File: config.mk
export PLATFORM = ihp-sg13g2
export DESIGN_NAME = sync_uart_tx_flat
export DESIGN_NICKNAME = d
export VERILOG_FILES = /design/src/rtl/sync_uart_tx_if.sv /design/src/rtl/sync_uart_tx.sv /design/src/flat_wrapper.sv
export SDC_FILE = /design/constraint.sdc
export NUM_CORES = 1
export LEC_CHECK = 0
export BUFFER_PORTS_ARGS = -buffer_cell sg13g2_buf_2
export CAP_MARGIN = 10
export CORE_UTILIZATION = 55
export DETAILED_ROUTE_END_ITERATION = 7
export HOLD_SLACK_MARGIN = 0.03
export PLACE_DENSITY = 0.75
export SLEW_MARGIN = 20
export SYNTH_ARGS = -nofsm -noshare
export SYNTH_HDL_FRONTEND = slang
export SYNTH_SLANG_ARGS = --single-unit
File: constraint.sdc
create_clock -name CLK -period 3.4 [get_ports CLK]
set_clock_uncertainty 0.1 [all_clocks]
set_input_delay 0.51 -clock CLK [delete_from_list [all_inputs] [get_ports CLK]]
set_output_delay 0.51 -clock CLK [all_outputs]
set_load 0.02 [all_outputs]
File: src/rtl/sync_uart_tx_if.sv
// sync_uart_tx_if -- request/line bundle for the synchronous UART framer.
//   baud_en : bit-rate strobe, one CLK cycle wide
//   i_valid : frame request; i_opt / i_len / i_data are sampled with it
//   o_ready : framer idle and able to take a request
//   o_bit   : serial line, idle high
//   o_busy  : frame in progress
//   o_done  : one-cycle pulse when the frame's last stop bit ends
//   o_err   : one-cycle pulse when a request is rejected (length too big)
// The master modport belongs to the requester, the slave modport to the framer.
interface sync_uart_tx_if #(
  parameter int BYTE_SIZE    = 8,
  parameter int MAX_MSG_LEN  = (1 << BYTE_SIZE) - 1,
  parameter int IN_DATA_SIZE = $clog2(MAX_MSG_LEN) * BYTE_SIZE
);
  logic                    baud_en;
  logic                    i_valid;
  logic                    o_ready;
  logic [BYTE_SIZE-1:0]    i_opt;
  logic [BYTE_SIZE-1:0]    i_len;
  logic [IN_DATA_SIZE-1:0] i_data;
  logic                    o_bit;
  logic                    o_busy;
  logic                    o_done;
  logic                    o_err;

  modport master (
    output baud_en, i_valid, i_opt, i_len, i_data,
    input  o_ready, o_bit, o_busy, o_done, o_err
  );

  modport slave (
    input  baud_en, i_valid, i_opt, i_len, i_data,
    output o_ready, o_bit, o_busy, o_done, o_err
  );
endinterface

File: src/rtl/sync_uart_tx.sv
// sync_uart_tx -- serialises one frame per accepted request:
//   7-bit preamble 1111110, then opt, len, len payload bytes and a 4-byte
//   CRC-32 (poly 04C11DB7, init FFFFFFFF, MSB-in, no reflection/final XOR).
//   Every byte after the preamble is framed start(0), data LSB-first, stop(1).
// Ports:
//   CLK : rising-edge clock
//   RST : asynchronous, active-high reset; forces the line high at once
//   bus : sync_uart_tx_if.slave (request handshake, payload, line, status)
module sync_uart_tx #(
  parameter int BYTE_SIZE    = 8,
  parameter int MAX_MSG_LEN  = (1 << BYTE_SIZE) - 1,
  parameter int IN_DATA_SIZE = $clog2(MAX_MSG_LEN) * BYTE_SIZE
) (
  input logic           CLK,
  input logic           RST,
  sync_uart_tx_if.slave bus
);

  localparam int                   MAX_BYTES = IN_DATA_SIZE / BYTE_SIZE;
  localparam int                   IDX_W     = $clog2(BYTE_SIZE + 3);
  localparam logic [IDX_W-1:0]     STOP_IDX  = IDX_W'(BYTE_SIZE + 1);
  // One index past the stop bit: the last CRC stop bit is still on the line
  // while the counter sits here, and the following strobe ends the frame.
  localparam logic [IDX_W-1:0]     TAIL_IDX  = IDX_W'(BYTE_SIZE + 2);
  localparam logic [IDX_W-1:0]     INIT_LAST = IDX_W'(6);
  localparam logic [6:0]           INIT_PAT  = 7'h7e;
  localparam logic [31:0]          CRC_POLY  = 32'h04C1_1DB7;
  localparam logic [31:0]          CRC_INIT  = 32'hFFFF_FFFF;
  localparam logic [BYTE_SIZE-1:0] MAX_LEN   = BYTE_SIZE'(MAX_BYTES);
  localparam logic [BYTE_SIZE-1:0] CRC_LAST  = BYTE_SIZE'(3);

  typedef enum logic [2:0] {IDLE, INIT, OPT, LEN, DATA, CSM} state_t;

  function automatic logic [31:0] crc_step(input logic [31:0] crc, input logic b);
    crc_step = {crc[30:0], 1'b0} ^ ((crc[31] ^ b) ? CRC_POLY : 32'h0);
  endfunction

  state_t                  state, state_nx;
  logic [IDX_W-1:0]        bit_idx, bit_nx;
  logic [BYTE_SIZE-1:0]    byte_cnt, byte_nx;
  logic [31:0]             crc_r;
  logic [BYTE_SIZE-1:0]    opt_r, len_r;
  logic [IN_DATA_SIZE-1:0] data_r;
  logic                    o_bit_r, done_r, err_r;

  logic                    accept, err_nx, done_nx, crc_en, data_shift, line_bit;
  logic [BYTE_SIZE-1:0]    cur_byte;
  logic                    is_stop, is_data_bit, data_bit, frame_bit, init_bit;

  // Byte currently being framed; payload is pre-aligned so its next byte
  // always sits in the top lane of data_r.
  always_comb begin
    case (state)
      OPT:     cur_byte = opt_r;
      LEN:     cur_byte = len_r;
      DATA:    cur_byte = data_r[IN_DATA_SIZE-1 -: BYTE_SIZE];
      default: cur_byte = BYTE_SIZE'(crc_r >> {CRC_LAST - byte_cnt, 3'b000});
    endcase
  end

  // bit_idx within a byte: 0 = start, 1..BYTE_SIZE = data LSB-first, then stop.
  assign is_stop     = (bit_idx == STOP_IDX);
  assign is_data_bit = (bit_idx != '0) && (bit_idx < STOP_IDX);
  assign data_bit    = |(cur_byte & (BYTE_SIZE'(1) << (bit_idx - 1'b1)));
  assign frame_bit   = is_stop | (is_data_bit & data_bit);
  assign init_bit    = |(INIT_PAT & (7'h40 >> bit_idx));

  always_ff @(posedge CLK or posedge RST) begin
    if (RST) state <= IDLE;
    else     state <= state_nx;
  end

  // Counters advance only on strobe cycles; acceptance alone just leaves
  // IDLE so the first preamble bit appears on the next strobe.
  always_comb begin
    state_nx   = state;
    bit_nx     = bit_idx;
    byte_nx    = byte_cnt;
    line_bit   = 1'b1;
    accept     = 1'b0;
    err_nx     = 1'b0;
    done_nx    = 1'b0;
    crc_en     = 1'b0;
    data_shift = 1'b0;
    case (state)
      IDLE: begin
        if (bus.i_valid) begin
          if (bus.i_len > MAX_LEN) begin
            err_nx = 1'b1;
          end else begin
            accept   = 1'b1;
            state_nx = INIT;
          end
        end
      end
      INIT: begin
        if (bus.baud_en) begin
          line_bit = init_bit;
          if (bit_idx == INIT_LAST) begin
            state_nx = OPT;
            bit_nx   = '0;
          end else begin
            bit_nx = bit_idx + 1'b1;
          end
        end
      end
      OPT, LEN, DATA: begin
        if (bus.baud_en) begin
          line_bit = frame_bit;
          crc_en   = is_data_bit;
          if (is_stop) begin
            bit_nx = '0;
            case (state)
              OPT:     state_nx = LEN;
              LEN:     state_nx = (len_r == '0) ? CSM : DATA;
              default: begin
                data_shift = 1'b1;
                if (byte_cnt == len_r - 1'b1) begin
                  state_nx = CSM;
                  byte_nx  = '0;
                end else begin
                  byte_nx = byte_cnt + 1'b1;
                end
              end
            endcase
          end else begin
            bit_nx = bit_idx + 1'b1;
          end
        end
      end
      CSM: begin
        if (bus.baud_en) begin
          if (bit_idx == TAIL_IDX) begin
            state_nx = IDLE;
            done_nx  = 1'b1;
            bit_nx   = '0;
            byte_nx  = '0;
          end else begin
            line_bit = frame_bit;
            if (is_stop && byte_cnt != CRC_LAST) begin
              bit_nx  = '0;
              byte_nx = byte_cnt + 1'b1;
            end else begin
              bit_nx = bit_idx + 1'b1;
            end
          end
        end
      end
      default: state_nx = IDLE;
    endcase
  end

  always_ff @(posedge CLK or posedge RST) begin
    if (RST) begin
      bit_idx  <= '0;
      byte_cnt <= '0;
      crc_r    <= CRC_INIT;
      o_bit_r  <= 1'b1;
      done_r   <= 1'b0;
      err_r    <= 1'b0;
    end else begin
      bit_idx  <= bit_nx;
      byte_cnt <= byte_nx;
      done_r   <= done_nx;
      err_r    <= err_nx;
      if (accept)      crc_r <= CRC_INIT;
      else if (crc_en) crc_r <= crc_step(crc_r, data_bit);
      if (bus.baud_en) o_bit_r <= line_bit;
    end
  end

  // Request fields; left-justify the payload so its first byte is on top.
  always_ff @(posedge CLK) begin
    if (accept) begin
      opt_r  <= bus.i_opt;
      len_r  <= bus.i_len;
      data_r <= bus.i_data << (int'(MAX_LEN - bus.i_len) * BYTE_SIZE);
    end else if (data_shift) begin
      data_r <= data_r << BYTE_SIZE;
    end
  end

  assign bus.o_ready = (state == IDLE);
  assign bus.o_busy  = (state != IDLE);
  assign bus.o_bit   = o_bit_r;
  assign bus.o_done  = done_r;
  assign bus.o_err   = err_r;

endmodule
File: src/flat_wrapper.sv
// flat-port wrapper written by rule: the top's interface ports become plain ports
module sync_uart_tx_flat 
#(
  parameter int BYTE_SIZE    = 8,
  parameter int MAX_MSG_LEN  = (1 << BYTE_SIZE) - 1,
  parameter int IN_DATA_SIZE = $clog2(MAX_MSG_LEN) * BYTE_SIZE
)
  (CLK, RST, bus_baud_en, bus_i_valid, bus_i_opt, bus_i_len, bus_i_data, bus_o_ready, bus_o_bit, bus_o_busy, bus_o_done, bus_o_err);
  sync_uart_tx_if #(.BYTE_SIZE(BYTE_SIZE), .MAX_MSG_LEN(MAX_MSG_LEN), .IN_DATA_SIZE(IN_DATA_SIZE)) bus_i ();
  input logic CLK;
  input logic RST;
  input wire logic [$bits(bus_i.baud_en)-1:0] bus_baud_en;
  input wire logic [$bits(bus_i.i_valid)-1:0] bus_i_valid;
  input wire logic [$bits(bus_i.i_opt)-1:0] bus_i_opt;
  input wire logic [$bits(bus_i.i_len)-1:0] bus_i_len;
  input wire logic [$bits(bus_i.i_data)-1:0] bus_i_data;
  output wire logic [$bits(bus_i.o_ready)-1:0] bus_o_ready;
  output wire logic [$bits(bus_i.o_bit)-1:0] bus_o_bit;
  output wire logic [$bits(bus_i.o_busy)-1:0] bus_o_busy;
  output wire logic [$bits(bus_i.o_done)-1:0] bus_o_done;
  output wire logic [$bits(bus_i.o_err)-1:0] bus_o_err;
  assign bus_i.baud_en = bus_baud_en;
  assign bus_i.i_valid = bus_i_valid;
  assign bus_i.i_opt = bus_i_opt;
  assign bus_i.i_len = bus_i_len;
  assign bus_i.i_data = bus_i_data;
  assign bus_o_ready = bus_i.o_ready;
  assign bus_o_bit = bus_i.o_bit;
  assign bus_o_busy = bus_i.o_busy;
  assign bus_o_done = bus_i.o_done;
  assign bus_o_err = bus_i.o_err;
  sync_uart_tx #(.BYTE_SIZE(BYTE_SIZE), .MAX_MSG_LEN(MAX_MSG_LEN), .IN_DATA_SIZE(IN_DATA_SIZE)) u_core (.CLK(CLK), .RST(RST), .bus(bus_i));
endmodule
==> results.py, run 1 <==
metrics = {
    "power": {
        "leakage_nw": 808,
        "powerDensity_nw_per_um2": 323,
        "ir_worst_vdd_mv": 13.3,
    },
    "place": {
        "place_ws_ns": 0.810,
        "io_buffers": 88,
        "dpl.cell_count": 1246,
        "post-dp-hpwl_mm": 27.6,
        "gp_congestion": 0.541,
    },
    "clocking": {
        "clk_pin_slew_ns": 0.03,
        "htreeDepth": 5,
        "ctsResizeCount": 0,
        "cts_buffers": 49,
        "cts_sinks": 130,
        "clock_latency_ns": 0.37,
        "cts-root-buf": "buf_8",
        "postCtsHoldBufs": 0,
        "cts_setup_buffers": 0,
        "tritoncts": "done",
        "clock_path_buffers": 3,
    },
    "sta": {
        "finalHoldViolCount": 0,
        "setup_tns_ns": 0,
        "slew_headroom_pct": 80.3,
        "rsz0062_at_grt": "false",
        "fin_crit_ns": 2.35,
        "fin_crit_sh_pct": 69.0,
        "drv_fanout": 1,
        "timing.fmax_ghz": 0.426,
        "setup-violations-final": 0,
        "worst_slack_ns": 1.05,
        "worst_pin_slew_ns": 0.493,
        "holdWs_ns": 0.182,
        "drv_slew": 0,
    },
    "floorplan": {
        "rows": 46,
        "initial_utilization_pct": 56.1,
        "die_h_um": 212,
        "io_pins": 89,
        "well_tap_count": 0,
        "die_w_um": 212,
        "coreArea_um2": 30700,
        "dieArea_um2": 44900,
    },
    "worst_setup_path": {
        "endpoint_kind": "flop",
        "required_ns": 3.53,
        "worstSetupStartpointType": "flop",
        "critPathMaxFanout": 8,
        "arrival_ns": 2.47,
        "critPathKind": "reg -> reg",
    },
    "routing": {
        "wl_mm": 36.3,
        "drtPass1Iterations": 5,
        "via_per_inst": 6.83,
        "post-route-drc-count": 0,
        "wl_per_cell_um": 27.9,
        "ant_nets": 0,
        "via_count": 8857,
        "drt_iter0_drc": 742,
    },
    "finish": {
        "mostFrequentLayoutCell": "buf_1",
        "finalNetCount": 1381,
        "final_cell_mix": "132 x buf_1, 130 x dfrbpq_1, 89 x buf_2",
        "regArea_um2": 6370,
        "instances_no_fill": 1297,
        "drive_above_1_share_pct": 11.6,
        "fill_cells": 1535,
        "area_growth_pct": 14.8,
        "multi_input_area_um2": 9200,
        "antenna_cells": 0,
    },
    "synth": {
        "synth-seq-cells": 130,
        "synth_cell_types": 38,
        "ys_warn_count": 1,
        "postSynthCellCount": 1068,
        "avgSynthCellArea_um2": 16.1,
        "synth_area_um2": 17200,
        "yosysSeqAreaShare_pct": 37.0,
    },
    "grt": {
        "grt_use_total_pct": 10.7,
        "antenna_found_initial": 0,
        "grt_pass1_wl_mm": 57.3,
        "overflow": 0,
        "grt_max_degree": 17,
        "grt_pass1_vias": 8663,
    },
    "run_status": {
        "status": "finished with violations",
        "violations": "fanout limit",
    },
    "hold_path": {
        "hold_class": "reg -> reg",
    },
    "run": {
        "cap_violations": 0,
    },
}
## layout make-up
| class | instances | area share (%) |
|---|---|---|
| multi-input cells | 754 | 46.5 |
| flip-flops and latches | 130 | 32.2 |
| repair buffers | 221 | 8.93 |
| clock buffers | 49 | 7.61 |
| tie cells | 80 | 2.94 |
| inverters | 61 | 1.71 |
| clock inverters | 2 | 0.0551 |
## per-stage QoR
step	utilization (%)	cell area [µm²]	total power, mW
floorplan	-	17800	4.07
global placement	59.4	18300	4.34
detailed placement	59.4	18300	4.38
CTS	64.4	19800	6.37
global route	64.4	19800	6.67
finish	64.4	19800	6.39
## power breakdown
group | internal (mW) | switching (mW)
Combinational | 0.710 | 0.860
Clock | 1.39 | 0.595
Sequential | 2.58 | 0.251
Total | 4.68 | 1.71
## final timing paths
kind	from	endpoint	slack [ns]	cells after the start
max	u_core.state[0]	u_core.crc_r[26]	1.05	11
min	u_core.data_r[9]	u_core.data_r[9]	0.18	2
max reg2reg	u_core.state[0]	u_core.crc_r[26]	1.05	11
min reg2reg	u_core.data_r[9]	u_core.data_r[9]	0.18	2
max in group asynchronous	RST	u_core.bus.o_done	2.14	5
min in group asynchronous	RST	u_core.crc_r[23]	0.31	2
## Yosys cell counts
cell	number	area, µm²
a21o_1	34	432
a21oi_1	49	445
a21oi_2	2	29.0
a221oi_1	51	740
a22oi_1	78	846
and2_1	31	281
and3_1	12	152
and4_1	4	58.1
buf_1	36	261
buf_16	1	45.4
buf_2	52	472
buf_4	27	392
buf_8	6	142
dfrbpq_1	130	6370
inv_1	60	327
inv_4	1	10.9
mux2_1	40	726
mux4_1	45	1710
nand2_1	86	624
nand2_2	1	10.9
nand2b_1	13	118
nand3_1	48	435
nand3b_1	20	254
nand4_1	35	381
nor2_1	59	428
nor2_2	3	32.7
nor2b_1	7	63.5
nor3_1	14	127
nor3_2	1	16.3
nor4_1	6	65.3
nor4_2	4	87.1
o21ai_1	75	680
or2_1	8	72.6
or3_1	15	191
or4_1	4	58.1
tiehi	1	7.26
xnor2_1	7	102
xor2_1	2	29.0
## per-layer routing
| metal | vias to the layer above | wire length [µm] | track usage, % |
|---|---|---|---|
| Metal5 | - | 10 | 0 |
| Metal4 | 2 | 1290 | 0.0295 |
| Metal3 | 266 | 16100 | 16.8 |
| Metal2 | 4109 | 18800 | 27.1 |
| Metal1 | 4480 | - | - |
## state kept, by name, summed over array words and instances (netlist names)
signal / count
u_core.bus.o_err: 1
u_core.bit_idx: 4
u_core.data_r: 64
u_core.bus.o_done: 1
u_core.byte_cnt: 8
u_core.bus.o_bit: 1
u_core.crc_r: 32
u_core.len_r: 8
u_core.state: 3
u_core.opt_r: 8
## logic make-up after synthesis
| kind of cell | after synthesis | share of synthesized area, % |
|---|---|---|
| AO/OA/AOI/OAI | 289 | 18.4 |
| XOR/XNOR | 9 | 0.758 |
| buffers and inverters | 183 | 9.58 |
| flip-flops | 130 | 37.0 |
| multiplexers | 85 | 14.2 |
| other | 1 | 0.0421 |
| AND/OR/NAND/NOR | 371 | 20.1 |
## worst max-delay path, stage by stage, from the launching register on
cell and delay, ns:
dfrbpq_1 0.19, buf_1 0.18, buf_1 0.24, mux2_1 0.22, and3_1 0.09, a221oi_1 0.12, a21o_1 0.15, and4_1 0.28
buf_1 0.21, buf_1 0.21, a21o_1 0.12, nand4_1 0.10
Power figures use the tool's default switching activity.
==> run 2, diff against run 1 <==
PLACE_DENSITY = 0.78   (was 0.75)
clock period = 1.9 ns   (was 3.4 ns; I/O delays follow)
==> run 2 against run 1 <==
The run still ends with fanout limit unresolved. Sequential power grew 79%. Global-route usage increased by 0.45 points. Worst hold slack got worse by 0.12 ns. Maximum frequency rose by 28%. Die area stayed put. Largest power group unchanged.
==> results.py, run 2 (synthesis results as in run 1) <==
metrics = {
    "run_status": {
        "status": "finished with violations",
        "violations": "fanout limit",
    },
    "grt": {
        "antenna_found_initial": 0,
        "grt_max_degree": 17,
        "grt_pass1_wl_mm": 59.5,
        "overflow": 0,
        "grt_use_total_pct": 11.2,
        "grt_pass1_vias": 9089,
    },
    "finish": {
        "fill_cells": 1473,
        "final_cell_mix": "148 x buf_1, 130 x dfrbpq_1, 122 x buf_2",
        "largest_register": "u_core.data_r",
        "largest_register_ff_count": 64,
        "drive_above_1_share_pct": 14.0,
        "reg.largest.list": "u_core.data_r: 64 flops, u_core.crc_r: 32 flops",
        "fin_area_um2": 20600,
        "area_growth_pct": 19.8,
        "finalNetCount": 1455,
        "instances_no_fill": 1371,
        "antenna_cells": 0,
        "mostFrequentLayoutCell": "buf_1",
    },
    "worst_setup_path": {
        "worstSetupStartpointType": "flop",
        "required_ns": 2.06,
        "critPathKind": "reg -> reg",
        "critPathMaxFanout": 8,
        "endpoint_kind": "flop",
        "arrival_ns": 2.00,
        "r2r_slack_ns": 0.07,
    },
    "power": {
        "p_int_mw": 8.49,
        "seqPwrFrac_pct": 43.6,
        "ir_worst_vdd_mv": 15.2,
        "leakage_nw": 768,
        "powerDensity_nw_per_um2": 562,
        "p_switching_mw": 3.11,
        "combPwrFrac_pct": 25.7,
        "clock_power_share_pct": 30.7,
        "swShare_pct": 26.8,
        "total_power_mw": 11.6,
    },
    "floorplan": {
        "rows": 46,
        "die_h_um": 212,
        "dieArea_um2": 44900,
        "initial_utilization_pct": 56.1,
        "coreArea_um2": 30700,
        "well_tap_count": 0,
        "io_pins": 89,
        "die_w_um": 212,
    },
    "routing": {
        "drt_iter0_drc": 707,
        "drtPass1Iterations": 5,
        "wl_per_cell_um": 27.6,
        "via_per_inst": 6.74,
        "via_count": 9244,
        "wl_mm": 37.8,
        "ant_nets": 0,
        "post-route-drc-count": 0,
    },
    "place": {
        "dpl.cell_count": 1297,
        "placed_area_um2": 18800,
        "gp_congestion": 0.567,
        "post-dp-hpwl_mm": 28.9,
        "place_ws_ns": 0.0666,
        "io_buffers": 88,
    },
    "clocking": {
        "cts-root-buf": "buf_8",
        "clk_pin_slew_ns": 0.03,
        "tritoncts": "done",
        "clock_latency_ns": 0.38,
        "htreeDepth": 5,
        "cts_buffers": 49,
        "clock_path_buffers": 3,
        "cts_sinks": 130,
    },
    "sta": {
        "worst_pin_slew_ns": 0.378,
        "fin_crit_ns": 1.83,
        "setup_tns_ns": 0,
        "rsz0062_at_grt": "false",
        "drv_fanout": 1,
        "slew_headroom_pct": 84.9,
        "fin_crit_sh_pct": 96.5,
        "worst_slack_ns": 0.0660,
        "setup-violations-final": 0,
        "finalHoldViolCount": 0,
        "timing.fmax_ghz": 0.545,
        "drv_slew": 0,
    },
    "hold_path": {
        "hold_class": "in -> reg",
    },
    "run": {
        "cap_violations": 0,
    },
}
[run 2: area by class of cell]
cell class / instances / area [µm²] / share of cell area, %
repair buffers: 295 / 2630 / 12.7
clock buffers: 49 / 1500 / 7.29
inverters: 61 / 337 / 1.64
tie cells: 80 / 581 / 2.81
clock inverters: 2 / 10.9 / 0.0528
multi-input cells: 754 / 9210 / 44.6
flip-flops and latches: 130 / 6370 / 30.9
[run 2: critical path: stages (launching register included)]
cell and delay (ns):
dfrbpq_1 0.25, buf_2 0.16, mux2_1 0.18, and3_1 0.10
a221oi_1 0.14, a21o_1 0.15, and4_1 0.25, buf_2 0.16
and4_1 0.16, or3_1 0.07
[run 2: through the flow]
step	hold slack [ns]	util, %
after floorplan	0.163	-
after global placement	0.172	61.2
after detailed placement	0.181	61.2
after CTS	0.0327	67.0
after global routing	0.0471	67.2
final	0.0627	67.2
[run 2: worst paths after layout]
path                       cells past startpoint         startpoint           endpoint
setup / recovery                               9    u_core.state[0]    u_core.crc_r[0]
max in group asynchronous                      4                RST   u_core.crc_r[28]
hold / removal                                 3      bus_i_data[7]   u_core.data_r[7]
hold reg to reg                                2  u_core.data_r[20]  u_core.data_r[20]
setup reg to reg                               9    u_core.state[0]    u_core.crc_r[0]
min in group asynchronous                      2                RST   u_core.crc_r[12]
[run 2: power by group through the flow]
stage,clock network [mW],registers [mW],logic (mW)
CTS,3.58,5.05,2.92
finish,3.55,5.06,2.98
global route,3.72,5.12,3.28
detailed placement,0,5.08,2.87
global placement,0,5.07,2.81
floorplan,0,4.84,2.45
[run 2: metal layers]
metal | routed length (µm) | vias up | track usage [%]
Metal2 | 19500 | 4296 | 28.2
Metal3 | 16600 | 330 | 17.5
Metal4 | 1740 | 4 | 0.138
Metal1 | - | 4614 | -
Metal5 | 16 | - | 0
[run 2: timing repair]
action,4_1_cts,5_1_grt
setup endpoints to repair,0,16
setup buffers,0,6
hold buffers,17,0
gates resized for setup,0,3
hold endpoints to repair,18,0
==> run 3, diff against run 2 <==
CTS_BUF_LIST = sg13g2_buf_4 sg13g2_buf_8   (was default)
==> run 3 against run 2 <==
The run still ends with fanout limit unresolved. Sequential power barely moved. Combinational power hardly changed. Utilization decreased by 2.0 points. Sequential cell count is the same. Non-clock buffer count fell by 17. Worst setup slack gained 0.0025 ns. Critical path type unchanged. Largest cell class unchanged. Largest power group unchanged.
==> results.py, run 3 (synthesis results as in run 1) <==
metrics = {
    "worst_setup_path": {
        "worstSetupStartpointType": "flop",
        "reg2regPathDepth": 9,
        "critPathKind": "reg -> reg",
        "arrival_ns": 1.92,
        "required_ns": 1.98,
        "critPathMaxFanout": 8,
        "endpoint_kind": "flop",
        "r2r_slack_ns": 0.07,
        "worstReg2RegEnd": "u_core.crc_r[0]",
        "reg2reg_from": "u_core.state[0]",
    },
    "finish": {
        "mostFrequentLayoutCell": "buf_1",
        "instances_no_fill": 1354,
        "largest_register": "u_core.data_r",
        "finalNetCount": 1438,
        "final_cell_mix": "148 x buf_1, 130 x dfrbpq_1, 122 x buf_2",
        "drive_above_1_share_pct": 14.2,
        "largest_register_ff_count": 64,
        "fin_area_um2": 20000,
        "antenna_cells": 0,
        "area_growth_pct": 16.2,
        "reg.largest.list": "u_core.data_r: 64 flops, u_core.crc_r: 32 flops",
    },
    "routing": {
        "drtPass1Iterations": 7,
        "wl_mm": 37.2,
        "via_per_inst": 6.74,
        "drt_iter0_drc": 721,
        "via_count": 9132,
        "wl_per_cell_um": 27.4,
        "post-route-drc-count": 0,
        "ant_nets": 0,
    },
    "sta": {
        "fin_crit_ns": 1.83,
        "setup-violations-final": 0,
        "worst_pin_slew_ns": 0.389,
        "worst_slack_ns": 0.0685,
        "timing.fmax_ghz": 0.546,
        "slew_headroom_pct": 84.5,
        "finalHoldViolCount": 0,
        "drv_slew": 0,
        "drv_fanout": 1,
        "fin_crit_sh_pct": 96.4,
    },
    "place": {
        "gp_congestion": 0.567,
        "place_ws_ns": 0.0666,
        "io_buffers": 88,
        "placed_area_um2": 18800,
        "post-dp-hpwl_mm": 28.9,
        "dpl.cell_count": 1297,
    },
    "clocking": {
        "clock_path_buffers": 3,
        "clk_pin_slew_ns": 0.03,
        "cts_sinks": 130,
        "clock_latency_ns": 0.30,
        "tritoncts": "done",
        "postCtsHoldBufs": 0,
        "cts_buffers": 49,
        "cts-root-buf": "buf_8",
        "htreeDepth": 5,
    },
    "floorplan": {
        "coreArea_um2": 30700,
        "io_pins": 89,
        "die_h_um": 212,
        "rows": 46,
        "die_w_um": 212,
        "dieArea_um2": 44900,
        "well_tap_count": 0,
        "initial_utilization_pct": 56.1,
    },
    "hold_path": {
        "holdPathStages": 2,
        "hold_class": "in -> reg",
        "min_from": "bus_i_valid",
        "worstHoldEndpoint": "u_core.bus.o_err",
    },
    "run_status": {
        "status": "finished with violations",
        "violations": "fanout limit",
    },
    "power": {
        "powerDensity_nw_per_um2": 542,
        "total_power_mw": 10.8,
        "ir_worst_vdd_mv": 15.3,
        "leakage_nw": 786,
    },
    "grt": {
        "overflow": 0,
        "grt_use_total_pct": 11.0,
        "antenna_found_initial": 0,
        "grt_pass1_vias": 9004,
        "grt_pass1_wl_mm": 58.6,
        "grt_max_degree": 17,
    },
    "run": {
        "cap_violations": 0,
    },
}
-- run 3: metrics by stage --
step / utilization (%) / TNS, ns / hold slack, ns
6_report: 65.2 / 0 / 0.0670
5_1_grt: 65.2 / -0.156 / 0.0441
4_1_cts: 65.0 / 0 / 0.0492
3_5_place_dp: 61.2 / 0 / 0.181
3_3_place_gp: 61.2 / 0 / 0.172
2_1_floorplan: - / 0 / 0.163
-- run 3: what timing repair did --
item                       4_1_cts  5_1_grt
setup endpoints to repair        0       15
setup buffers                    0        6
resized for setup                0        3
-- run 3: worst max-delay path by stage --
stage,cells past startpoint,slack [ns],end,start
after global routing,9,-0.05,u_core.byte_cnt[3],u_core.len_r[2]
after floorplan,7,0.24,u_core.data_r[58],bus_i_len[1]
after CTS,7,0.04,u_core.crc_r[16],u_core.byte_cnt[0]
after global placement,9,0.13,u_core.crc_r[22],u_core.byte_cnt[7]
final,9,0.07,u_core.crc_r[0],u_core.state[0]
after detailed placement,7,0.07,u_core.crc_r[22],u_core.byte_cnt[0]
-- run 3: final cells by class --
type                    instances  area (µm²)
clock inverters                 2        10.9
tie cells                      80         581
inverters                      61         337
clock buffers                  49        1160
fillers                      1545       10700
flip-flops and latches        130        6370
multi-input cells             754        9210
repair buffers                278        2350
-- run 3: where the power goes --
| part | internal [mW] | switching, mW |
|---|---|---|
| Clock | 1.89 | 0.944 |
| Sequential | 4.61 | 0.449 |
| Combinational | 1.36 | 1.58 |
-- run 3: worst max-delay path, stage by stage, from the launching register on --
cell	delay [ns]
dfrbpq_1	0.25
buf_2	0.16
mux2_1	0.18
and3_1	0.10
a221oi_1	0.13
a21o_1	0.15
and4_1	0.24
buf_2	0.16
and4_1	0.16
or3_1	0.07
-- run 3: routing by layer --
layer,up-vias,GRT usage [%],wire length [µm]
Metal5,-,0,72
Metal4,8,0.197,1730
Metal3,339,17.3,16400
Metal2,4196,27.5,19000
Metal1,4589,-,-
